The PDK used here is ASAP7 with modified .lib files: the timing, capacitance and power values were changed, while the .lef, .gds and wire RC files are unchanged. All results below are for the modified .lib, and differ from what the original PDK gives.

[src/rtl/bfp_comp_pkg.sv]
// Shared types and constants for the bfp_comp front-end scheduler.
package bfp_comp_pkg;

  typedef enum logic [1:0] {
    IDLE = 2'd0,
    WAIT = 2'd1,
    XFER = 2'd2,
    DROP = 2'd3
  } sched_state_e;

  localparam logic [3:0] COMP_METH_NONE = 4'd0;
  localparam logic [3:0] COMP_METH_BFP  = 4'd1;
  localparam int         WORDS_PER_PRB  = 6;

  // Values bfp_comp sees out of reset: BFP with 9-bit mantissas.
  localparam logic [3:0] CTRL_METH_RST     = 4'd1;
  localparam logic [3:0] CTRL_IQ_WIDTH_RST = 4'd9;

  function automatic logic meth_supported(input logic [3:0] meth);
    return (meth == COMP_METH_NONE) || (meth == COMP_METH_BFP);
  endfunction

endpackage

[src/rtl/bfp_rr_arb.sv]
// Combinational round-robin picker: searches ptr+1, ptr+2, ... modulo N_PORTS.
module bfp_rr_arb #(
  parameter int N_PORTS = 4,
  localparam int IDX_W  = $clog2(N_PORTS)
) (
  input  logic [N_PORTS-1:0] req,
  input  logic [IDX_W-1:0]   ptr,
  output logic [N_PORTS-1:0] grant,
  output logic [IDX_W-1:0]   grant_idx,
  output logic               grant_vld
);

  logic [IDX_W-1:0] cand;

  // Walk from the farthest offset down so the nearest requester after ptr wins.
  always_comb begin
    grant_vld = 1'b0;
    grant_idx = '0;
    cand      = '0;
    for (int k = N_PORTS; k >= 1; k--) begin
      cand = IDX_W'((int'(ptr) + k) % N_PORTS);
      if (req[cand]) begin
        grant_vld = 1'b1;
        grant_idx = cand;
      end
    end
  end

  for (genvar gi = 0; gi < N_PORTS; gi++) begin : g_onehot
    assign grant[gi] = grant_vld && (grant_idx == IDX_W'(gi));
  end

endmodule

[src/rtl/bfp_comp_sched.sv]
// Packet-level round-robin scheduler sharing one bfp_comp between N_PORTS streams.
// Holds ctrl_ud_* stable per packet and delays config changes until bfp_comp drains.
// Optional statistics outputs are enabled with `define BFP_COMP_SCHED_STATS_EN.
module bfp_comp_sched #(
  parameter int N_PORTS         = 4,
  parameter int DATA_W          = 64,
  parameter int USER_W          = 32,
  parameter int MAX_OUTSTANDING = 4,
  parameter int WORDS_PER_PRB   = bfp_comp_pkg::WORDS_PER_PRB
) (
  input  logic                       clk,
  input  logic                       rst_n,
  input  logic [N_PORTS*DATA_W-1:0]  s_axis_tdata,
  input  logic [N_PORTS*DATA_W/8-1:0] s_axis_tkeep,
  input  logic [N_PORTS-1:0]         s_axis_tvalid,
  output logic [N_PORTS-1:0]         s_axis_tready,
  input  logic [N_PORTS-1:0]         s_axis_tlast,
  input  logic [N_PORTS*USER_W-1:0]  s_axis_tuser,
  input  logic [N_PORTS*4-1:0]       cfg_comp_meth,
  input  logic [N_PORTS*4-1:0]       cfg_iq_width,
  output logic [DATA_W-1:0]          m_axis_tdata,
  output logic [DATA_W/8-1:0]        m_axis_tkeep,
  output logic                       m_axis_tvalid,
  output logic                       m_axis_tlast,
  output logic [USER_W-1:0]          m_axis_tuser,
  output logic [3:0]                 ctrl_ud_comp_meth,
  output logic [3:0]                 ctrl_ud_iq_width,
  input  logic                       comp_out_tvalid,
  input  logic                       comp_out_tlast,
  output logic                       busy,
  output logic                       err_len,
  output logic                       err_cfg
`ifdef BFP_COMP_SCHED_STATS_EN
  ,
  output logic [N_PORTS*16-1:0]      stat_pkt_cnt,
  output logic [31:0]                stat_wait_cyc
`endif
);

  import bfp_comp_pkg::*;

  localparam int IDX_W  = $clog2(N_PORTS);
  localparam int OUT_W  = $clog2(MAX_OUTSTANDING + 1);
  localparam int WCNT_W = $clog2(WORDS_PER_PRB + 1);
  localparam int KEEP_W = DATA_W / 8;

  sched_state_e       state_reg, state_next;
  logic [IDX_W-1:0]   gnt_reg, rr_ptr_reg;
  logic [3:0]         snap_meth_reg, snap_width_reg;
  logic [3:0]         ctrl_meth_reg, ctrl_width_reg;
  logic [OUT_W-1:0]   outst_reg;
  logic [WCNT_W-1:0]  wcnt_reg;
  logic [DATA_W-1:0]  m_tdata_reg;
  logic [KEEP_W-1:0]  m_tkeep_reg;
  logic [USER_W-1:0]  m_tuser_reg, m_tuser_next;
  logic               m_tvalid_reg, m_tlast_reg, err_len_reg, err_cfg_reg;

  logic [N_PORTS-1:0] arb_grant;
  logic [IDX_W-1:0]   arb_idx;
  logic               arb_vld;
  logic [3:0]         sel_meth, sel_width;
  logic               idle_block, wait_block;
  logic               in_pkt, acc, acc_last, fwd_last, cmp_done;

  bfp_rr_arb #(.N_PORTS(N_PORTS)) u_arb (
    .req       (s_axis_tvalid),
    .ptr       (rr_ptr_reg),
    .grant     (arb_grant),
    .grant_idx (arb_idx),
    .grant_vld (arb_vld)
  );

  // Config of the port the arbiter would grant this cycle (one-hot AND-OR mux).
  always_comb begin
    sel_meth  = '0;
    sel_width = '0;
    for (int p = 0; p < N_PORTS; p++) begin
      if (arb_grant[p]) begin
        sel_meth  = sel_meth  | cfg_comp_meth[p*4 +: 4];
        sel_width = sel_width | cfg_iq_width[p*4 +: 4];
      end
    end
  end

  // A packet may not start if it changes ctrl while bfp_comp still holds packets, or if bfp_comp is full.
  assign idle_block = (((sel_meth != ctrl_meth_reg) || (sel_width != ctrl_width_reg)) && (outst_reg != '0))
                      || (outst_reg == OUT_W'(MAX_OUTSTANDING));
  assign wait_block = (((snap_meth_reg != ctrl_meth_reg) || (snap_width_reg != ctrl_width_reg)) && (outst_reg != '0))
                      || (outst_reg == OUT_W'(MAX_OUTSTANDING));

  assign in_pkt   = (state_reg == XFER) || (state_reg == DROP);
  assign acc      = in_pkt && s_axis_tvalid[gnt_reg];
  assign acc_last = acc && s_axis_tlast[gnt_reg];
  assign fwd_last = acc_last && (state_reg == XFER);
  assign cmp_done = comp_out_tvalid && comp_out_tlast && (outst_reg != '0);

  // FSM state register.
  always_ff @(posedge clk or negedge rst_n) begin
    if (!rst_n) state_reg <= IDLE;
    else        state_reg <= state_next;
  end

  // FSM next-state logic.
  always_comb begin
    state_next = state_reg;
    case (state_reg)
      IDLE: if (arb_vld) begin
        if (!meth_supported(sel_meth)) state_next = DROP;
        else if (idle_block)           state_next = WAIT;
        else                           state_next = XFER;
      end
      WAIT: if (!wait_block) state_next = XFER;
      XFER: if (acc_last)    state_next = IDLE;
      DROP: if (acc_last)    state_next = IDLE;
      default:               state_next = IDLE;
    endcase
  end

  // FSM outputs: only the granted port is ready, and only while its packet moves.
  always_comb begin
    s_axis_tready = '0;
    if (in_pkt) s_axis_tready[gnt_reg] = 1'b1;
    busy = (state_reg != IDLE) || (outst_reg != '0);
  end

  // Grant/snapshot capture, ctrl load on XFER entry, and round-robin pointer update.
  always_ff @(posedge clk or negedge rst_n) begin
    if (!rst_n) begin
      gnt_reg        <= '0;
      rr_ptr_reg     <= IDX_W'(N_PORTS - 1);
      snap_meth_reg  <= '0;
      snap_width_reg <= '0;
      ctrl_meth_reg  <= CTRL_METH_RST;
      ctrl_width_reg <= CTRL_IQ_WIDTH_RST;
    end else begin
      if (state_reg == IDLE && arb_vld) begin
        gnt_reg        <= arb_idx;
        snap_meth_reg  <= sel_meth;
        snap_width_reg <= sel_width;
      end
      if (state_next == XFER && state_reg != XFER) begin
        ctrl_meth_reg  <= (state_reg == IDLE) ? sel_meth  : snap_meth_reg;
        ctrl_width_reg <= (state_reg == IDLE) ? sel_width : snap_width_reg;
      end
      if (acc_last) rr_ptr_reg <= gnt_reg;
    end
  end

  // Selected port's tuser with the low nibble replaced by the source index.
  always_comb begin
    m_tuser_next      = s_axis_tuser[gnt_reg*USER_W +: USER_W];
    m_tuser_next[3:0] = 4'(gnt_reg);
  end

  // One-cycle output register towards bfp_comp; DROP consumes without forwarding.
  always_ff @(posedge clk or negedge rst_n) begin
    if (!rst_n) begin
      m_tvalid_reg <= 1'b0;
      m_tlast_reg  <= 1'b0;
      m_tdata_reg  <= '0;
      m_tkeep_reg  <= '0;
      m_tuser_reg  <= '0;
    end else begin
      m_tvalid_reg <= acc && (state_reg == XFER);
      m_tlast_reg  <= fwd_last;
      if (acc && state_reg == XFER) begin
        m_tdata_reg <= s_axis_tdata[gnt_reg*DATA_W +: DATA_W];
        m_tkeep_reg <= s_axis_tkeep[gnt_reg*KEEP_W +: KEEP_W];
        m_tuser_reg <= m_tuser_next;
      end
    end
  end

  // Packets in flight inside bfp_comp; a simultaneous start and finish cancel out.
  always_ff @(posedge clk or negedge rst_n) begin
    if (!rst_n)                    outst_reg <= '0;
    else if (fwd_last && !cmp_done) outst_reg <= outst_reg + OUT_W'(1);
    else if (cmp_done && !fwd_last) outst_reg <= outst_reg - OUT_W'(1);
  end

  // PRB word counter and error pulses; a bad length is flagged but the packet is untouched.
  always_ff @(posedge clk or negedge rst_n) begin
    if (!rst_n) begin
      wcnt_reg    <= '0;
      err_len_reg <= 1'b0;
      err_cfg_reg <= 1'b0;
    end else begin
      err_len_reg <= acc_last && (wcnt_reg != WCNT_W'(WORDS_PER_PRB - 1));
      err_cfg_reg <= acc_last && (state_reg == DROP);
      if (acc) begin
        if (acc_last || wcnt_reg == WCNT_W'(WORDS_PER_PRB - 1)) wcnt_reg <= '0;
        else                                                    wcnt_reg <= wcnt_reg + WCNT_W'(1);
      end
    end
  end

  assign m_axis_tdata      = m_tdata_reg;
  assign m_axis_tkeep      = m_tkeep_reg;
  assign m_axis_tvalid     = m_tvalid_reg;
  assign m_axis_tlast      = m_tlast_reg;
  assign m_axis_tuser      = m_tuser_reg;
  assign ctrl_ud_comp_meth = ctrl_meth_reg;
  assign ctrl_ud_iq_width  = ctrl_width_reg;
  assign err_len           = err_len_reg;
  assign err_cfg           = err_cfg_reg;

`ifdef BFP_COMP_SCHED_STATS_EN
  logic [31:0] wait_cyc_reg;

  for (genvar gi = 0; gi < N_PORTS; gi++) begin : g_stat
    logic [15:0] pkt_cnt_reg;
    // Forwarded-packet count for this port; dropped packets never reach XFER.
    always_ff @(posedge clk or negedge rst_n) begin
      if (!rst_n)                                    pkt_cnt_reg <= '0;
      else if (fwd_last && gnt_reg == IDX_W'(gi))    pkt_cnt_reg <= pkt_cnt_reg + 16'd1;
    end
    assign stat_pkt_cnt[gi*16 +: 16] = pkt_cnt_reg;
  end

  // Cycles lost waiting for bfp_comp to drain or free a slot.
  always_ff @(posedge clk or negedge rst_n) begin
    if (!rst_n)                 wait_cyc_reg <= '0;
    else if (state_reg == WAIT) wait_cyc_reg <= wait_cyc_reg + 32'd1;
  end
  assign stat_wait_cyc = wait_cyc_reg;
`endif

endmodule

[config.mk]
export PLATFORM = asap7
export DESIGN_NAME = bfp_comp_sched
export DESIGN_NICKNAME = d
export VERILOG_FILES = /design/src/rtl/bfp_comp_pkg.sv /design/src/rtl/bfp_rr_arb.sv /design/src/rtl/bfp_comp_sched.sv
export SDC_FILE = /design/constraint.sdc
export NUM_CORES = 1
export LEC_CHECK = 0
export ABC_AREA = 1
export ABC_CLOCK_PERIOD_IN_PS = 770
export BC_NLDM_LIB_FILES = /design/modified/asap7sc7p5t_AO_RVT_FF_nldm_211120.lib /design/modified/asap7sc7p5t_INVBUF_RVT_FF_nldm_220122.lib /design/modified/asap7sc7p5t_OA_RVT_FF_nldm_211120.lib /design/modified/asap7sc7p5t_SIMPLE_RVT_FF_nldm_211120.lib /design/modified/asap7sc7p5t_SEQ_RVT_FF_nldm_220123.lib
export BUFFER_PORTS_ARGS = -buffer_cell BUFx3_ASAP7_75t_R
export CAP_MARGIN = 40
export CORE_AREA = 1 1 19 19.2
export CORNER = BC
export CTS_CLUSTER_SIZE = 14
export DETAILED_ROUTE_END_ITERATION = 16
export DIE_AREA = 0 0 20 20.2
export PLACE_DENSITY = 0.79
export SLEW_MARGIN = 20
export SYNTH_ARGS = -nofsm -noshare
export SYNTH_HDL_FRONTEND = slang
export SYNTH_HIERARCHICAL = 1
export SYNTH_MINIMUM_KEEP_SIZE = 0
export SYNTH_SLANG_ARGS = --single-unit
[constraint.sdc]
# times in ps, capacitances in fF
create_clock -name clk -period 770 [get_ports clk]
set_input_delay 154 -clock clk [delete_from_list [all_inputs] [get_ports clk]]
set_output_delay 154 -clock clk [all_outputs]
set_load 2 [all_outputs]
[asap7_excerpts/config.mk]
# Some lines of asap7/config.mk
# A value set with ?= is a default, which the design's own settings replace.
export DONT_USE_CELLS          = *x1p*_ASAP7* *xp*_ASAP7*
export DONT_USE_CELLS          += SDF* ICG*
export MIN_ROUTING_LAYER       ?= M2
export MIN_CLK_ROUTING_LAYER   ?= M4
export MAX_ROUTING_LAYER       ?= M7
[asap7_excerpts/tech.lef]
# Some lines of asap7/lef/asap7_tech_1x_201209.lef
LAYER M1
  TYPE ROUTING ;
  DIRECTION VERTICAL ;
  PITCH 0.036 ;
  WIDTH 0.018 ;
END M1
LAYER M2
  TYPE ROUTING ;
  DIRECTION HORIZONTAL ;
  WIDTH 0.018 ;
  PITCH 0.045 0.036 ;
END M2
LAYER M3
  TYPE ROUTING ;
  DIRECTION VERTICAL ;
  PITCH 0.036 ;
  WIDTH 0.018 ;
END M3
LAYER M4
  TYPE ROUTING ;
  DIRECTION HORIZONTAL ;
  PITCH 0.048 ;
  WIDTH 0.024 ;
END M4
LAYER M5
  TYPE ROUTING ;
  DIRECTION VERTICAL ;
  PITCH 0.048 ;
  WIDTH 0.024 ;
END M5
LAYER M6
  TYPE ROUTING ;
  DIRECTION HORIZONTAL ;
  PITCH 0.064 ;
  WIDTH 0.032 ;
END M6
LAYER M7
  TYPE ROUTING ;
  DIRECTION VERTICAL ;
  PITCH 0.064 ;
  WIDTH 0.032 ;
  TYPE ROUTING ;
  DIRECTION VERTICAL ;
END M7
# Some lines of asap7/lef/asap7sc7p5t_28_R_1x_220121a.lef
SITE asap7sc7p5t
  CLASS CORE ;
  SIZE 0.054 BY 0.270 ;
END asap7sc7p5t
[asap7_excerpts/setRC.tcl]
# Some lines of asap7/setRC.tcl
# kohm/um and fF/um, for estimates until the routed wires are extracted.
set_layer_rc -layer M2 -resistance 4.62311E-02 -capacitance 1.84542E-01
set_layer_rc -layer M3 -resistance 3.63251E-02 -capacitance 1.53955E-01
set_layer_rc -layer M4 -resistance 2.03083E-02 -capacitance 1.89434E-01
set_layer_rc -layer M5 -resistance 1.93005E-02 -capacitance 1.71593E-01
set_layer_rc -layer M6 -resistance 1.18619E-02 -capacitance 1.76146E-01
set_layer_rc -layer M7 -resistance 1.25311E-02 -capacitance 1.47030E-01
set_wire_rc -signal -resistance 3.23151E-02 -capacitance 1.73323E-01
set_wire_rc -clock -resistance 5.13971E-02 -capacitance 1.44549E-01
[asap7_excerpts/modified/cells.lib]
/* Modified .lib (not the original ASAP7 values) */
/* Excerpt of the modified library that the flow read. It holds, for a selection of cell families,
   the type with the most total area after synthesis (run 1). Some cells of the worst setup path
   after layout (run 1) are included. Some of that path's arcs have their delay table, with only the
   index points near the path's slews and loads. The other tables are samples, cut to their first
   index points. Units and nominal conditions, the same in each file, are given once. Other cells,
   attributes and tables are omitted. */
/* /design/modified/asap7sc7p5t_AO_RVT_FF_nldm_211120.lib (modified) */
library (asap7sc7p5t_AO_RVT_FF_nldm_211120) {
  delay_model : table_lookup;
  capacitive_load_unit (1,ff);
  leakage_power_unit : "1pW";
  time_unit : "1ps";
  voltage_unit : "1V";
  nom_voltage : 0.77;
  lu_table_template (delay_template_7x7_x1) {
    variable_1 : input_net_transition;
    variable_2 : total_output_net_capacitance;
  }
  power_lut_template (power_template_7x7_x1) {
    variable_1 : input_transition_time;
    variable_2 : total_output_net_capacitance;
  }
  cell (AO221x1_ASAP7_75t_R) {
    area : 0.1458;
    leakage_power () {
      value : 156.821;
    }
    pin (Y) {
      direction : output;
      function : "(A1 * A2) + (B1 * B2) + (C)";
      internal_power () {
        related_pin : "C";
        when : "(!A1 * !A2 * !B1 * !B2)";
        rise_power (power_template_7x7_x1) {
          index_1 ("5, 10");
          index_2 ("0.72, 1.44, 2.88");
          values ( \
            "0.0829949, 0.0863195, 0.0900132", \
            "0.0805601, 0.0837292, 0.0866357" \
          );
        }
      }
    }
    pin (A1) {
      direction : input;
      capacitance : 0.492934;
    }
    pin (A2) {
      direction : input;
      capacitance : 0.460799;
    }
    pin (B1) {
      direction : input;
      capacitance : 0.536209;
    }
    pin (B2) {
      direction : input;
      capacitance : 0.505331;
    }
    pin (C) {
      direction : input;
      capacitance : 0.502347;
    }
  }
  cell (AOI21x1_ASAP7_75t_R) {
    area : 0.11664;
    pin (Y) {
      direction : output;
      function : "(!A1 * !B) + (!A2 * !B)";
      timing () {
        related_pin : "A1";
        timing_sense : negative_unate;
        timing_type : combinational;
        cell_rise (delay_template_7x7_x1) {
          index_1 ("40, 80, 160");
          index_2 ("0.36, 0.72, 1.44");
          values ( \
            "13.5225, 15.7364, 19.562", \
            "17.1555, 19.9702, 24.8291", \
            "22.6863, 26.39, 32.7772" \
          );
        }
      }
    }
    pin (A1) {
      direction : input;
      capacitance : 1.1654;
    }
    pin (A2) {
      direction : input;
      capacitance : 1.02438;
    }
    pin (B) {
      direction : input;
      capacitance : 1.16712;
    }
  }
}
/* /design/modified/asap7sc7p5t_INVBUF_RVT_FF_nldm_220122.lib (modified) */
library (asap7sc7p5t_INVBUF_RVT_FF_nldm_211120) {
  lu_table_template (delay_template_7x7_x1) {
    variable_1 : input_net_transition;
    variable_2 : total_output_net_capacitance;
  }
  cell (BUFx2_ASAP7_75t_R) {
    area : 0.0729;
    leakage_power () {
      value : 123.51;
    }
    pin (Y) {
      direction : output;
      function : "A";
      timing () {
        related_pin : "A";
        timing_sense : positive_unate;
        timing_type : combinational;
        cell_rise (delay_template_7x7_x1) {
          index_1 ("5, 10, 20");
          index_2 ("1.44, 2.88");
          values ( \
            "17.7095, 20.9012", \
            "19.8375, 23.021", \
            "23.6086, 26.7723" \
          );
        }
      }
    }
    pin (A) {
      direction : input;
      capacitance : 0.455863;
    }
  }
  cell (INVx1_ASAP7_75t_R) {
    area : 0.04374;
    leakage_power () {
      value : 43.3795;
    }
    pin (Y) {
      direction : output;
      function : "!A";
      timing () {
        related_pin : "A";
        timing_sense : negative_unate;
        timing_type : combinational;
        cell_rise (delay_template_7x7_x1) {
          index_1 ("20, 40, 80");
          index_2 ("0.72, 1.44");
          values ( \
            "8.33889, 11.0924", \
            "11.1193, 14.7708", \
            "14.9452, 19.9586" \
          );
        }
      }
    }
    pin (A) {
      direction : input;
      capacitance : 0.533298;
    }
  }
}
/* /design/modified/asap7sc7p5t_OA_RVT_FF_nldm_211120.lib (modified) */
library (asap7sc7p5t_OA_RVT_FF_nldm_211120) {
  lu_table_template (delay_template_7x7_x1) {
    variable_1 : input_net_transition;
    variable_2 : total_output_net_capacitance;
  }
  cell (OAI21x1_ASAP7_75t_R) {
    area : 0.11664;
    leakage_power () {
      value : 149.267;
    }
    pin (Y) {
      direction : output;
      function : "(!A1 * !A2) + (!B)";
      timing () {
        related_pin : "A1";
        timing_sense : negative_unate;
        timing_type : combinational;
        cell_rise (delay_template_7x7_x1) {
          index_1 ("5, 10, 20");
          index_2 ("0.72, 1.44");
          values ( \
            "13.2659, 16.5997", \
            "15.8854, 19.1668", \
            "20.2569, 24.3156" \
          );
        }
      }
    }
    pin (A1) {
      direction : input;
      capacitance : 0.954192;
    }
    pin (A2) {
      direction : input;
      capacitance : 0.830768;
    }
    pin (B) {
      direction : input;
      capacitance : 1.06175;
    }
  }
}
/* /design/modified/asap7sc7p5t_SIMPLE_RVT_FF_nldm_211120.lib (modified) */
library (asap7sc7p5t_SIMPLE_RVT_FF_nldm_250407) {
  lu_table_template (delay_template_7x7) {
    variable_1 : input_net_transition;
    variable_2 : total_output_net_capacitance;
  }
  power_lut_template (power_template_7x7) {
    variable_1 : input_transition_time;
    variable_2 : total_output_net_capacitance;
  }
  cell (AND2x2_ASAP7_75t_R) {
    area : 0.08748;
    cell_leakage_power : 148.965;
    leakage_power () {
      value : 148.965;
    }
    pin (Y) {
      direction : output;
      function : "(A * B)";
      timing () {
        related_pin : "A";
        timing_sense : positive_unate;
        timing_type : combinational;
        cell_rise (delay_template_7x7) {
          index_1 ("5, 10, 20");
          index_2 ("1.44, 2.88, 5.76");
          values ( \
            "20.8169, 24.3814, 30.5301", \
            "22.2064, 25.7675, 31.9081", \
            "24.6861, 28.2661, 34.4249" \
          );
        }
      }
    }
    pin (A) {
      direction : input;
      capacitance : 0.441111;
    }
    pin (B) {
      direction : input;
      capacitance : 0.450069;
    }
  }
  cell (FAx1_ASAP7_75t_R) {
    area : 0.20412;
    cell_leakage_power : 280.68;
    leakage_power () {
      value : 280.68;
    }
    pin (CON) {
      direction : output;
      function : "(!A * !B) + (!A * !CI) + (!B * !CI)";
      timing () {
        related_pin : "A";
        timing_sense : negative_unate;
        timing_type : combinational;
        cell_rise (delay_template_7x7) {
          index_1 ("5, 10");
          index_2 ("0.72, 1.44");
          values ( \
            "20.2264, 25.6694", \
            "22.1766, 27.6379" \
          );
        }
      }
    }
    pin (SN) {
      direction : output;
      function : "(A * B * !CI) + (A * !B * CI) + (!A * B * CI) + (!A * !B * !CI)";
    }
    pin (A) {
      direction : input;
      capacitance : 1.71636;
    }
    pin (B) {
      direction : input;
      capacitance : 1.88326;
    }
    pin (CI) {
      direction : input;
      capacitance : 1.38708;
    }
  }
  cell (NAND2x1_ASAP7_75t_R) {
    area : 0.08748;
    cell_leakage_power : 80.3251;
    leakage_power () {
      value : 80.3251;
    }
    pin (Y) {
      direction : output;
      function : "(!A) + (!B)";
      timing () {
        related_pin : "B";
        timing_sense : negative_unate;
        timing_type : combinational;
        cell_rise (delay_template_7x7) {
          index_1 ("10, 20, 40");
          index_2 ("0.72, 1.44, 2.88, 5.76");
          values ( \
            "13.8909, 17.6512, 24.7246, 38.5005", \
            "17.8822, 22.8552, 30.7313, 44.5328", \
            "23.7269, 30.2422, 40.582, 56.758" \
          );
        }
      }
    }
    pin (A) {
      direction : input;
      capacitance : 0.787655;
    }
    pin (B) {
      direction : input;
      capacitance : 0.788801;
    }
  }
  cell (NOR2x1_ASAP7_75t_R) {
    area : 0.08748;
    cell_leakage_power : 88.9934;
    leakage_power () {
      value : 88.9934;
    }
    pin (Y) {
      direction : output;
      function : "(!A * !B)";
      internal_power () {
        related_pin : "B";
        rise_power (power_template_7x7) {
          index_1 ("5, 10, 20");
          index_2 ("0.72, 1.44, 2.88");
          values ( \
            "0.553638, 0.566433, 0.576723", \
            "0.539413, 0.550023, 0.564006", \
            "0.536899, 0.542283, 0.5512" \
          );
        }
      }
    }
    pin (A) {
      direction : input;
      capacitance : 1.01318;
    }
    pin (B) {
      direction : input;
      capacitance : 1.0269;
    }
  }
  cell (NOR2x2_ASAP7_75t_R) {
    area : 0.1458;
    pin (Y) {
      direction : output;
      function : "(!A * !B)";
      timing () {
        related_pin : "B";
        timing_sense : negative_unate;
        timing_type : combinational;
        cell_fall (delay_template_7x7) {
          index_1 ("10, 20, 40");
          index_2 ("5.76, 11.52");
          values ( \
            "19.8304, 30.4902", \
            "24.565, 35.3792", \
            "31.4073, 44.8088" \
          );
        }
      }
    }
    pin (A) {
      direction : input;
      capacitance : 1.96073;
    }
    pin (B) {
      direction : input;
      capacitance : 2.07072;
    }
  }
  cell (OR4x1_ASAP7_75t_R) {
    area : 0.10206;
    cell_leakage_power : 103.118;
    leakage_power () {
      value : 103.118;
    }
    pin (Y) {
      direction : output;
      function : "(A) + (B) + (C) + (D)";
      timing () {
        related_pin : "A";
        timing_sense : positive_unate;
        timing_type : combinational;
        cell_rise (delay_template_7x7) {
          index_1 ("5, 10, 20");
          index_2 ("0.72, 1.44");
          values ( \
            "11.9822, 14.4562", \
            "13.6943, 16.1713", \
            "16.0543, 18.5807" \
          );
        }
      }
    }
    pin (A) {
      direction : input;
      capacitance : 0.65693;
    }
    pin (B) {
      direction : input;
      capacitance : 0.613645;
    }
    pin (C) {
      direction : input;
      capacitance : 0.612334;
    }
    pin (D) {
      direction : input;
      capacitance : 0.630443;
    }
  }
  cell (TIEHIx1_ASAP7_75t_R) {
    area : 0.04374;
    cell_leakage_power : 0.838901;
    leakage_power () {
      value : 0.838901;
    }
    pin (H) {
      direction : output;
      function : "1";
    }
  }
  cell (XOR2x2_ASAP7_75t_R) {
    area : 0.16038;
    cell_leakage_power : 291.782;
    leakage_power () {
      value : 291.782;
    }
    pin (Y) {
      direction : output;
      function : "(A * !B) + (!A * B)";
      timing () {
        related_pin : "A";
        timing_sense : non_unate;
        timing_type : combinational;
        cell_fall (delay_template_7x7) {
          index_1 ("10, 20, 40, 80");
          index_2 ("1.44, 2.88, 5.76");
          values ( \
            "27.1814, 30.6324, 36.3076", \
            "31.4507, 34.8835, 40.5548", \
            "38.6736, 42.2123, 47.9764", \
            "48.8903, 52.5803, 58.5171" \
          );
        }
      }
    }
    pin (A) {
      direction : input;
      capacitance : 0.91616;
    }
    pin (B) {
      direction : input;
      capacitance : 0.995201;
    }
  }
}
/* /design/modified/asap7sc7p5t_SEQ_RVT_FF_nldm_220123.lib (modified) */
library (asap7sc7p5t_SEQ_RVT_FF_nldm_220123) {
  lu_table_template (delay_template_7x7) {
    variable_1 : input_net_transition;
    variable_2 : total_output_net_capacitance;
  }
  power_lut_template (passive_power_template_7x1) {
    variable_1 : input_transition_time;
  }
  cell (DFFASRHQNx1_ASAP7_75t_R) {
    area : 0.37908;
    leakage_power () {
      value : 249.779;
    }
    pin (QN) {
      direction : output;
      function : "IQN";
      timing () {
        related_pin : "CLK";
        timing_sense : non_unate;
        timing_type : rising_edge;
        cell_rise (delay_template_7x7) {
          index_1 ("10, 20");
          index_2 ("0.72, 1.44, 2.88");
          values ( \
            "65.7649, 71.8217, 81.7951", \
            "70.3952, 76.4527, 86.4253" \
          );
        }
      }
    }
    pin (CLK) {
      direction : input;
      capacitance : 0.387427;
      internal_power () {
        when : "(!D * !RESETN * !SETN * !QN)";
        rise_power (passive_power_template_7x1) {
          index_1 ("5, 10");
          values ( \
            "0.297705, 0.293397" \
          );
        }
      }
    }
    pin (D) {
      direction : input;
      capacitance : 0.48004;
    }
    pin (RESETN) {
      direction : input;
      capacitance : 0.61824;
    }
    pin (SETN) {
      direction : input;
      capacitance : 0.896634;
    }
    ff (IQN,IQNN) {
      clear : "!SETN";
      clocked_on : "CLK";
      next_state : "!D";
      preset : "!RESETN";
    }
  }
}
(results with the modified .lib)
-- Cells and area after synthesis (run 1), for the excerpt's cell types
- instances and area (library cell ; number ; area of all instances (um^2)):
    DFFASRHQNx1 ; 134 ; 50.797
    AO221x1 ; 100 ; 14.580
    NOR2x1 ; 122 ; 10.673
    INVx1 ; 146 ; 6.386
    BUFx2 ; 71 ; 5.176
    AOI21x1 ; 43 ; 5.016
    XOR2x2 ; 12 ; 1.925
    NAND2x1 ; 21 ; 1.837
    AND2x2 ; 15 ; 1.312
    OAI21x1 ; 8 ; 0.933
    NOR2x2 ; 3 ; 0.437
    FAx1 ; 1 ; 0.204
    OR4x1 ; 2 ; 0.204
    TIEHIx1 ; 1 ; 0.044
    other types (27) ; 303 ; 33.884
    total ; 982 ; 133.407

-- Worst setup path after layout (run 1), arc by arc
Extracted parasitics: loads include the wires, and delays are computed at the effective capacitance, not at the whole load.
- kind: register to register
- clock arrival at the launching flip-flop: 82.1 ps
- arcs (library cell ; pins ; edges ; input wire delay (ps) ; slew at the input (ps) ; fanout ; load capacitance (fF) ; arc delay (ps)):
    DFFASRHQNx1 ; CLK to QN ; rise to rise ; 0.0 ; 15.1 ; 2 ; 1.60 ; 75.2
    INVx1 ; A to Y ; rise to fall ; 0.1 ; 33.1 ; 8 ; 12.33 ; 37.7
    NAND2x1 ; A to Y ; fall to rise ; 2.5 ; 66.3 ; 3 ; 3.13 ; 56.1
    AOI21x1 ; A1 to Y ; rise to fall ; 0.4 ; 64.4 ; 2 ; 2.10 ; 26.1
    INVx1 ; A to Y ; fall to rise ; 0.1 ; 33.1 ; 1 ; 0.85 ; 10.7
    NAND2x1 ; B to Y ; rise to fall ; 0.1 ; 12.6 ; 2 ; 1.85 ; 16.8
    AOI21x1 ; B to Y ; fall to rise ; 0.2 ; 23.7 ; 2 ; 2.72 ; 24.5
    NAND2x1 ; B to Y ; rise to fall ; 0.2 ; 32.1 ; 2 ; 2.19 ; 24.5
    AOI21x1 ; A2 to Y ; fall to rise ; 0.2 ; 32.7 ; 8 ; 10.30 ; 51.0
    AOI22x1 ; B1 to Y ; rise to fall ; 0.9 ; 90.8 ; 2 ; 1.54 ; 24.1
    NAND2x1 ; A to Y ; fall to rise ; 0.2 ; 33.9 ; 2 ; 1.53 ; 32.7
    XOR2x2 ; A to Y ; rise to fall ; 0.1 ; 35.5 ; 1 ; 0.88 ; 35.7
    NAND2x1 ; B to Y ; fall to rise ; 0.1 ; 10.6 ; 2 ; 2.45 ; 22.8
    NOR2x1 ; B to Y ; rise to fall ; 0.2 ; 38.2 ; 1 ; 1.29 ; 21.1
    AO31x2 ; A1 to Y ; fall to fall ; 0.1 ; 26.9 ; 1 ; 1.06 ; 22.0
    AOI21x1 ; A2 to Y ; fall to rise ; 0.1 ; 9.1 ; 2 ; 3.54 ; 21.0
    NOR3x2 ; A to Y ; rise to fall ; 0.4 ; 50.4 ; 9 ; 11.16 ; 48.9
    INVx3 ; A to Y ; fall to rise ; 0.6 ; 71.6 ; 1 ; 2.18 ; 13.6
    NOR2x2 ; B to Y ; rise to fall ; 0.2 ; 16.8 ; 8 ; 10.86 ; 31.9
    AOI21x1 ; A1 to Y ; fall to rise ; 2.0 ; 53.0 ; 1 ; 0.70 ; 16.9
- arrival: 703.9 ps
- required time: 828.3 ps
- setup slack: 124.4 ps

(results with the modified .lib)
==> qor.yml, run 1 <==
outcome:
  status: "finished, final reports clean"
worst_setup_path:
  cp-end-kind: "flip-flop"
  slowest_delay_ps: 75
  r2r-end: "ctrl_ud_iq_width[1]$_DFFE_PN0P_"
  critical_path.cell_chain: "INVx1 -> NAND2x1 -> AOI21x1 -> INVx1 -> NAND2x1 -> AOI21x1 -> NAND2x1 -> AOI21x1 -> AOI22x1 -> NAND2x1 -> XOR2x2 -> NAND2x1 -> NOR2x1 -> AO31x2 -> AOI21x1 -> NOR3x2 -> INVx3 -> NOR2x2 -> AOI21x1"
  cp_max_fo: 9
  ff2ff_setup_slack_ps: 124
  cp_top_family: "simple AND/OR/NAND/NOR gates"
  r2r_cells: 19
  required_ps: 828
  path_buf_inv: 3
  path_class: "reg2reg"
  cp_num_cells: 19
  worst_setup_path_start_kind: "flip-flop"
  arrival_ps: 704
  r2r-start: "rr_ptr_reg[0]$_DFFE_PN1P_"
  slowest_stage: "DFFASRHQNx1"
routing:
  vias: 12872
  ant_nets: 0
  wl_per_cell_um: 2.67
  viasPerCell: 7.25
  drc: 0
  drt_iter0_markers: 469
  wl_mm: 4.74
  drt_first_pass_iters: 4
synthesis:
  synth-async-reset-ratio_pct: 100
  syn_inst: 982
  synth.top_cell.area_share_pct: 38.1
  yosysTopAreaCell: "DFFASRHQNx1"
  synth_ff_type: "DFFASRHQNx1"
  yosysMostFrequentCell: "INVx1"
  syn_area_sq_um: 133
  ys_warn_count: 33
  synth_seq_cells: 134
  ys_seq_area_share_pct: 38.1
  postSynthAreaPerCell_sq_um: 0.136
  ys_types: 41
  synth_area_leaders: "DFFASRHQNx1, AO221x1, AO22x1, AO21x1, NOR2x1"
  yosys-top-cells-count: "INVx1, DFFASRHQNx1, AO21x1"
min_path:
  hold_class: "in2async"
grt:
  grt_remaining_overflow: 0
  grt_pass1_wl_mm: 6.93
  grt_pass1_vias: 11893
  grt_max_degree: 103
  grt_util_all_layers_pct: 13.8
clocking:
  cts_buffers: 17
  cts_setup_buffers: 0
  clock_path_buffers: 2
  cts_tree: "done"
  root_buffer: "BUFx4"
  clkLatencyLatePin_ps: 83
  ctsHoldBuffers: 0
  htreeDepth: 4
  post_cts_resized: 0
  cts.clk_slew.worst_paths_ps: 15
  cts_sinks: 134
placed_design:
  dp_hpwl_mm: 3.85
  place_congestion: 0.613
  pre_cts_ws_ps: 91.8
  io_buffers: 562
layout:
  multi_input_area_sq_um: 69.7
  diodes: 0
  fillCellCount: 1723
  drive_gt1_share_pct: 40.7
  seqCellArea_sq_um: 50.8
  nNetsFinal: 2092
  largest_reg_flops: 64
  synthToLayoutAreaGrowth_pct: 45.5
sta:
  rsz0062_at_grt: "false"
  post-route-period-util_pct: 83.9
  max_freq_mhz: 1550
  clock_skew_ps: 5.84
  setup_viol: 0
  fin_tns_setup_ps: 0
  maxSlewViolCount: 0
  worstMarginPinSlew_ps: 241
  finalCriticalPeriod_ps: 646
  final.setup.worst_slack_ps: 124
  slew_headroom_pct: 24.6
  hold_viol: 0
  holdWs_ps: 66.1
die:
  dieArea_sq_um: 404
  core_area_sq_um: 324
  die_w_um: 20
  io_pins: 581
  initial_core_util_pct: 41.1
  rows: 67
  fp.dieH_um: 20.2
power_and_ir_drop:
  ir_worst_vdd_uv: 3180
  p_leak_nw: 156
  power_density_nw_per_um2: 10400
flow_run:
  cap_violations: 0
[per-stage QoR]
step	utilization [%]	area (sq um)	total power [mW]	instances
detailed placement	58.1	188	1.79	1744
finish	59.8	194	2.01	1776
global route	59.8	194	2.09	1776
global placement	57.7	187	1.77	1740
CTS	59.6	193	2.00	1774
floorplan	-	139	1.49	1116
[kinds of logic after synthesis]
group	synth area share, %
adders and majority gates	0.153
other	0.0656
buffers and inverters	9.79
AOI/OAI and AO/OA	36.2
xor gates and xnor gates	1.68
DFF	38.1
and+or+nand+nor	14.0
[cell usage in the layout, fill, tap and decap left out, drive strengths merged, types with 3 or more instances in the layout]
master / instances
OR2: 3
AOI21: 43
NOR2: 125
NAND2: 31
AO21: 126
OAI21: 8
INV: 162
OA21: 3
TIEHI: 134
BUF: 596
AO221: 100
AND3: 15
AND2: 17
AO22: 103
XOR2: 12
DFFASRHQN: 134
AOI22: 16
[metal layers]
layer  vias up  wire length, um  track usage [%]
M7           -                0                0
M6           0                0                0
M5           2              353             5.53
M4         333              911             9.24
M3        1314             1930             23.6
M2        6592             1540             30.5
M1        4631                -                -
[power breakdown]
part	total (mW)	switching (mW)	internal (mW)
clock network	0.203	0.0929	0.110
logic	1.32	0.766	0.555
registers	0.487	0.0913	0.395
total	2.01	0.951	1.06
[worst max path at each step]
stage | from | end
floorplan | s_axis_tvalid[3] | ctrl_ud_comp_meth[0]$_DFFE_PN1P_
global placement | s_axis_tvalid[3] | ctrl_ud_iq_width[1]$_DFFE_PN0P_
detailed placement | s_axis_tvalid[3] | ctrl_ud_iq_width[1]$_DFFE_PN0P_
CTS | rr_ptr_reg[0]$_DFFE_PN1P_ | ctrl_ud_iq_width[1]$_DFFE_PN0P_
global route | rr_ptr_reg[0]$_DFFE_PN1P_ | ctrl_ud_iq_width[1]$_DFFE_PN0P_
finish | rr_ptr_reg[0]$_DFFE_PN1P_ | ctrl_ud_iq_width[1]$_DFFE_PN0P_
[worst reg2reg max path, stage delays in order, from the launching register on]
cell and delay [ps]:
DFFASRHQNx1 75, INVx1 38, NAND2x1 59, AOI21x1 27, INVx1 11, NAND2x1 17
AOI21x1 25, NAND2x1 25, AOI21x1 51, AOI22x1 25, NAND2x1 33, XOR2x2 36
NAND2x1 23, NOR2x1 21, AO31x2 22, AOI21x1 21, NOR3x2 49, INVx3 14
NOR2x2 32, AOI21x1 19
[area by class of cell]
class,count,share of cell area [%]
multi-input combinational,614,35.9
timing repair buffer,575,26.7
sequential,134,26.2
inverter,153,3.60
tie,136,3.07
clock buffer,21,2.16
tap,134,2.01
clock inverter,9,0.413
Power figures use the tool's default switching activity.
==> inputs of run 2 (changes only) <==
--- a/config.mk
+++ b/config.mk
@@ -6,16 +6,17 @@
 export NUM_CORES = 1
 export LEC_CHECK = 0
 export ABC_AREA = 1
-export ABC_CLOCK_PERIOD_IN_PS = 770
+export ABC_CLOCK_PERIOD_IN_PS = 580
 export BC_NLDM_LIB_FILES = /design/modified/asap7sc7p5t_AO_RVT_FF_nldm_211120.lib /design/modified/asap7sc7p5t_INVBUF_RVT_FF_nldm_220122.lib /design/modified/asap7sc7p5t_OA_RVT_FF_nldm_211120.lib /design/modified/asap7sc7p5t_SIMPLE_RVT_FF_nldm_211120.lib /design/modified/asap7sc7p5t_SEQ_RVT_FF_nldm_220123.lib
 export BUFFER_PORTS_ARGS = -buffer_cell BUFx3_ASAP7_75t_R
 export CAP_MARGIN = 40
-export CORE_AREA = 1 1 19 19.2
+export CORE_ASPECT_RATIO = 1.75
+export CORE_MARGIN = 1
+export CORE_UTILIZATION = 43
 export CORNER = BC
 export CTS_CLUSTER_SIZE = 14
 export DETAILED_ROUTE_END_ITERATION = 16
-export DIE_AREA = 0 0 20 20.2
-export PLACE_DENSITY = 0.79
+export PLACE_DENSITY = 0.84
 export SLEW_MARGIN = 20
 export SYNTH_ARGS = -nofsm -noshare
 export SYNTH_HDL_FRONTEND = slang
==> constraint.sdc (replaced) <==
# times in ps, capacitances in fF
create_clock -name clk -period 580 [get_ports clk]
set_input_delay 116 -clock clk [delete_from_list [all_inputs] [get_ports clk]]
set_output_delay 116 -clock clk [all_outputs]
set_load 2 [all_outputs]
(results with the modified .lib)
==> run 2 against run 1 <==
Against the previous run:
- routed wire length is 0.49% higher
- sequential share of layout area is 0.95 points lower
- via count is 0.68% higher
- critical path type unchanged
- power is 45% higher
- largest cell class unchanged
- combinational power is 43% higher
==> qor.yml, run 2 (synthesis gave the netlist of run 1 again) <==
layout:
  fillCellCount: 1597  # -7.3%
  nNetsFinal: 2130  # +1.8%
  synthToLayoutAreaGrowth_pct: 50.9
  final_common_cell: "BUFx3"
  fin_cells: 1854  # +4.4%
  largest_reg_flops: 64  # unchanged
  final_core_util_pct: 65.3  # +5.4 points
  diodes: 0  # unchanged
  final_cell_mix: "BUFx3, INVx1, DFFASRHQNx1, TIEHIx1, AO21x1"
  drive_gt1_share_pct: 42.6  # +1.9 points
outcome:
  status: "finished, final reports clean"
sta:
  maxSlewViolCount: 0  # unchanged
  max_freq_mhz: 1770  # +14%
  rsz0062_at_grt: "true"
  worstMarginPinSlew_ps: 226  # -15.4 ps
  setup_viol: 0  # unchanged
  slew_headroom_pct: 29.4  # +4.8 points
  hold_viol: 0  # unchanged
  post-route-period-util_pct: 97.3  # +13 points
  finalCriticalPeriod_ps: 564  # -81.2 ps
  clock_skew_ps: 6.48  # +0.637 ps
  fin_tns_setup_ps: 0  # unchanged
clocking:
  cts_buffers: 17  # unchanged
  cts.clk_slew.worst_paths_ps: 13  # -2 ps
  htreeDepth: 4  # unchanged
  clock_path_buffers: 2  # unchanged
  root_buffer: "BUFx8"
  cts_tree: "done"
  cts_sinks: 134  # unchanged
  clkLatencyLatePin_ps: 77  # -6 ps
grt:
  grt_max_degree: 75  # -27%
  grt_pass1_vias: 12208  # +2.6%
  grt_remaining_overflow: 0  # unchanged
  grt_util_all_layers_pct: 14.4  # +0.61 points
  grt_pass1_wl_mm: 6.83  # -1.5%
routing:
  wl_m3_mm: 2.17  # +12%
  drt_iter0_markers: 494  # +5.3%
  wl_per_cell_um: 2.57  # -3.7%
  viasPerCell: 6.99  # -3.6%
  ant_nets: 0  # unchanged
  wl_m2_mm: 1.36  # -12%
  route.m4.wl_um: 928  # +1.9%
  wl_mm: 4.76  # +0.49%
  drt_first_pass_iters: 6  # +2
  vias: 12959  # +0.68%
  drc: 0  # unchanged
placed_design:
  io_buffers: 562  # unchanged
  dp_hpwl_mm: 3.87  # +0.55%
  placed_cells: 1817  # +4.2%
  place_congestion: 0.612  # about the same
power_and_ir_drop:
  combPwrFrac_pct: 64.7  # -1.0 points
  p_leak_nw: 164  # +5.5%
  power.internal_mw: 1.60  # +51%
  p_switching_mw: 1.31  # +38%
  power_density_nw_per_um2: 14500  # +40%
  ir_worst_vdd_uv: 5530  # +74%
  p_sw_share_pct: 45.1  # -2.2 points
  power_frac_clock_pct: 13.0  # +2.9 points
  pwr-share-seq_pct: 22.3  # -1.9 points
  power_mw: 2.91  # +45%
worst_setup_path:
  slowest_delay_ps: 79  # +4 ps
  required_ps: 629  # -200 ps
  cp_max_fo: 8  # -1
  arrival_ps: 613  # -91 ps
  cp-end-kind: "flip-flop"
  path_class: "reg2reg"
  slowest_stage: "DFFASRHQNx1"
  critical_path.cell_chain: "INVx3 -> INVx8 -> NAND2x2 -> NAND2x2 -> NAND2x2 -> INVx2 -> OR2x2 -> AOI21x1 -> NAND2x2 -> AOI21x1 -> BUFx6f -> AOI22x1 -> AND2x2 -> AOI21x1 -> NAND2x2 -> NOR2x1 -> AO31x2 -> AOI21x1 -> NOR3x2 -> INVx3 -> NOR2x2 -> AOI21x1"
  worst_setup_path_start_kind: "flip-flop"
die:
  fp.dieH_um: 25.3  # +25%
  die_w_um: 15.3  # -23%
  initial_core_util_pct: 43.3  # +2.1 points
  io_pins: 581  # unchanged
  dieArea_sq_um: 387  # -4.1%
  core_area_sq_um: 308  # -4.9%
  rows: 86  # +28%
min_path:
  hold_class: "in2async"
flow_run:
  cap_violations: 0  # unchanged
[run 2: cell count changes in the layout (fill, tap and decap cells not counted), moves of 7 or more]
cell     previous run  this run
BUFx3             568       601
NAND2x2            10        17
BUFx16f             6        19
BUFx6f              1         9
NAND2x1            21        14
BUFx10             16         0
[run 2: critical path: cells and delay by family, from the launching register on]
family	cells	cell delay [ps]
AOI/OAI and AO/OA	7	130
buffers and inverters	5	78
DFF	1	79
and+or+nand+nor	10	242
[run 2: path summary, 6_finish.rpt]
| kind | cells past startpoint | endpoint | startpoint | slack [ps] |
|---|---|---|---|---|
| max | 22 | ctrl_ud_comp_meth[0]$_DFFE_PN1P_ | rr_ptr_reg[0]$_DFFE_PN1P_ | 16 |
| max reg2reg | 22 | ctrl_ud_comp_meth[0]$_DFFE_PN1P_ | rr_ptr_reg[0]$_DFFE_PN1P_ | 16 |
| min | 1 | m_axis_tdata[15]$_DFFE_PN0P_ | rst_n | 28 |
| min reg2reg | 2 | m_axis_tuser[0]$_DFFE_PN0P_ | m_axis_tuser[0]$_DFFE_PN0P_ | 73 |
| min in group clk | 3 | m_axis_tdata[60]$_DFFE_PN0P_ | s_axis_tdata[60] | 69 |
| max in group asynchronous | 3 | m_axis_tkeep[3]$_DFFE_PN0P_ | rst_n | 404 |
[run 2: routing by layer]
layer  global-route usage [%]  up-vias
M4                       8.14      283
M1                          -     4709
M7                          0        -
M3                       28.2     1288
M6                      0.151        2
M5                       5.97        4
M2                       28.9     6673
[run 2: area by class of cell]
class	instances	area, sq um	area share, %
Timing Repair Buffer	613	54.9	27.2
Multi-Input combinational cell	614	70.1	34.8
Clock inverter	4	0.306	0.152
Clock buffer	28	7.32	3.64
Tap cell	172	5.02	2.49
Inverter	153	7.01	3.48
Sequential cell	134	50.8	25.2
Tie cell	136	5.95	2.95
[run 2: timing repair]
action                     in CTS  in global routing
pin swaps                       0                 16
setup endpoints to repair       8                  8
gates resized for setup         3                 12
cloned                          0                  0
setup buffers                   0                  4
hold buffers                    0                  0
[run 2: power groups by stage]
stage	Clock (mW)	Sequential, mW	Combinational, mW
finish	0.377	0.650	1.89
global route	0.394	0.660	1.97
CTS	0.382	0.650	1.84
detailed placement	0	0.655	1.84
global placement	0	0.651	1.80
floorplan	0	0.631	1.34
[run 2: through the flow]
step | area [sq um] | hold WS [ps] | setup WS, ps
5_1_grt | 201 | 27.7 | -2.97
2_1_floorplan | 139 | 71.9 | 9.08
3_5_place_dp | 192 | 71.1 | -15.9
3_3_place_gp | 192 | 71.6 | -6.78
6_report | 201 | 28.4 | 15.6
4_1_cts | 200 | 45.7 | 5.08
==> inputs of run 3 (changes only) <==
--- a/config.mk
+++ b/config.mk
@@ -11,7 +11,7 @@
 export BUFFER_PORTS_ARGS = -buffer_cell BUFx3_ASAP7_75t_R
 export CAP_MARGIN = 40
 export CORE_ASPECT_RATIO = 1.75
-export CORE_MARGIN = 1
+export CORE_MARGIN = 1.5
 export CORE_UTILIZATION = 43
 export CORNER = BC
 export CTS_CLUSTER_SIZE = 14
(results with the modified .lib)
==> run 3 against run 2 <==
Against the previous run:
- sequential power shrank 2%
- clock skew is 0.31 ps lower
- largest cell class unchanged
- die area is 11% higher
- routed wire length up 5.3%
- global-route usage decreased by 0.85 points
- clock-buffer cell count decreased by 6
- fmax fell by 1.2%
- critical endpoint is now ctrl_ud_comp_meth[1]$_DFFE_PN0P_
- first-iteration DRC count down 12%
- cell count shrank 0.32%
- via count fell by 0.29%
==> qor.yml, run 3 (synthesis gave the netlist of run 1 again) <==
outcome:
  status: "finished, final reports clean"
worst_setup_path:
  endpoint: "ctrl_ud_comp_meth[1]$_DFFE_PN0P_"
  path_class: "reg2reg"
  ff2ff_setup_slack_ps: 9  # -7 ps
  slowest_delay_ps: 78  # about the same
  path_buf_inv: 5  # unchanged
  worst_path_most_repeated_cell: "AOI21x1"
  r2r-end: "ctrl_ud_comp_meth[1]$_DFFE_PN0P_"
  slowest_stage: "DFFASRHQNx1"
  r2r-start: "rr_ptr_reg[0]$_DFFE_PN1P_"
  cp_max_fo: 8  # unchanged
  critical_path.cell_chain: "INVx2 -> INVx8 -> NAND2x2 -> NAND2x2 -> NAND2x2 -> INVx2 -> OR2x2 -> AOI21x1 -> NAND2x2 -> AOI21x1 -> BUFx6f -> AOI22x1 -> AND2x2 -> AOI21x1 -> NAND2x2 -> NOR2x1 -> AO31x2 -> AOI21x1 -> NOR3x2 -> BUFx3 -> AOI21x1 -> AOI21x1"
  cp_top_family: "simple AND/OR/NAND/NOR gates"
  worst_setup_path_start_kind: "flip-flop"
  required_ps: 629  # about the same
  worstSetupStartpoint: "rr_ptr_reg[0]$_DFFE_PN1P_"
  r2r_cells: 22  # unchanged
  arrival_ps: 620  # +7 ps
  cp-end-kind: "flip-flop"
  cp_num_cells: 22  # unchanged
sta:
  maxSlewViolCount: 0  # unchanged
  worstMarginPinSlew_ps: 187  # -38.8 ps
  finalCriticalPeriod_ps: 571  # +6.66 ps
  rsz0062_at_grt: "true"
  post-route-period-util_pct: 98.5  # +1.1 points
  max_freq_mhz: 1750  # -1.2%
  clock_skew_ps: 6.17  # -0.312 ps
  slew_headroom_pct: 41.5  # +12 points
  setup_viol: 0  # unchanged
  hold_viol: 0  # unchanged
power_and_ir_drop:
  ir_worst_vdd_uv: 4550  # -18%
  p_leak_nw: 163  # -0.86%
  power_density_nw_per_um2: 14300  # -1.1%
layout:
  fin_cells: 1848  # -0.32%
  drive_gt1_share_pct: 42.4  # -0.26 points
  final_cell_mix: "BUFx3, INVx1, DFFASRHQNx1, TIEHIx1, AO21x1"
  fillCellCount: 1551  # -2.9%
  synthToLayoutAreaGrowth_pct: 50.1
  final_common_cell: "BUFx3"
  largest_reg_flops: 64  # unchanged
  nNetsFinal: 2127  # -0.14%
  final_core_util_pct: 65.7  # +0.42 points
  diodes: 0  # unchanged
die:
  dieArea_sq_um: 429  # +11%
  fp.dieH_um: 26.3  # +4.0%
  io_pins: 581  # unchanged
  initial_core_util_pct: 43.8  # +0.51 points
  die_w_um: 16.3  # +6.5%
  rows: 85  # -1.2%
  core_area_sq_um: 305  # -1.2%
clocking:
  cts.clk_slew.worst_paths_ps: 13  # about the same
  clock_path_buffers: 2  # unchanged
  clkLatencyLatePin_ps: 77  # about the same
  cts_tree: "done"
  htreeDepth: 4  # unchanged
  cts_buffers: 17  # unchanged
  root_buffer: "BUFx8"
  cts_sinks: 134  # unchanged
  ctsHoldBuffers: 0  # unchanged
placed_design:
  place_congestion: 0.612  # about the same
  dp_hpwl_mm: 4.22  # +9.0%
  io_buffers: 562  # unchanged
  placed_cells: 1811  # -0.33%
routing:
  wl_per_cell_um: 2.71  # +5.7%
  drt_first_pass_iters: 4  # -2
  wl_m2_mm: 1.40  # +2.3%
  route.m4.wl_um: 897  # -3.3%
  vias: 12922  # -0.29%
  drt_iter0_markers: 435  # -12%
  wl_m3_mm: 2.36  # +8.9%
  wl_mm: 5.02  # +5.3%
  ant_nets: 0  # unchanged
  drc: 0  # unchanged
  viasPerCell: 6.99  # about the same
flow_run:
  cap_violations: 0  # unchanged
grt:
  grt_util_all_layers_pct: 13.6  # -0.85 points
  grt_max_degree: 77  # +2.7%
  grt_pass1_vias: 12057  # -1.2%
  grt_pass1_wl_mm: 7.21  # +5.6%
  grt_remaining_overflow: 0  # unchanged
min_path:
  hold_class: "in2async"
-- run 3: changes by cell type in the layout (fill, tap and decap cells not counted) --
cell,change
BUFx12,-4
BUFx16f,+1
BUFx2,-1
BUFx3,-2
BUFx4f,+1
BUFx6f,-3
BUFx8,-1
INVx2,+1
INVx5,+4
NAND2x1,+2
NAND2x2,-2
-- run 3: area by class of cell --
type                       count  area, sq um  share of cell area [%]
sequential                   134         50.8                    25.4
tap                          170         4.96                    2.48
inverter                     153         7.00                    3.49
timing repair buffer         610         54.7                    27.3
clock buffer                  22         6.14                    3.07
multi-input combinational    614         70.0                    34.9
tie                          136         5.95                    2.97
clock inverter                 9        0.787                   0.393
-- run 3: metal layers --
layer | global-route usage, % | share of wire [%]
M5 | 6.16 | 7.3
M6 | 0 | 0
M4 | 8.37 | 18
M3 | 27.3 | 47
M7 | 0 | 0
M2 | 25.0 | 28
-- run 3: worst min-delay path by stage --
stage                                             to  slack [ps]  depth (start not counted)
floorplan           ctrl_ud_comp_meth[0]$_DFFE_PN1P_          72                          0
global placement         m_axis_tuser[1]$_DFFE_PN0P_          73                          2
detailed placement       m_axis_tuser[1]$_DFFE_PN0P_          74                          2
CTS                     m_axis_tdata[62]$_DFFE_PN0P_          30                          1
global route            m_axis_tdata[62]$_DFFE_PN0P_          28                          1
finish                  m_axis_tdata[62]$_DFFE_PN0P_          31                          1
-- run 3: timing repair --
action | 4_1_cts | 5_1_grt
hold endpoints to repair | 0 | 0
setup endpoints to repair | 8 | 8
gates resized for setup | 1 | 6
setup buffers | 0 | 5
pin swaps | 0 | 18
-- run 3: per-stage QoR --
stage / power, mW / hold slack [ps] / setup WS [ps] / TNS (ps) / instance area [sq um]
2_1_floorplan: 1.97 / 71.9 / 9.08 / 0 / 139
3_5_place_dp: 2.48 / 74.3 / -18.5 / -136 / 192
3_3_place_gp: 2.44 / 72.8 / -6.04 / -41.5 / 191
4_1_cts: 2.83 / 29.9 / 4.32 / 0 / 199
6_report: 2.87 / 30.6 / 8.93 / 0 / 200
5_1_grt: 2.98 / 28.0 / -8.42 / -56.3 / 200
-- run 3: where the power goes --
part           switching (mW)  internal, mW
logic                    1.07         0.802
clock network           0.136         0.212
registers               0.115         0.526
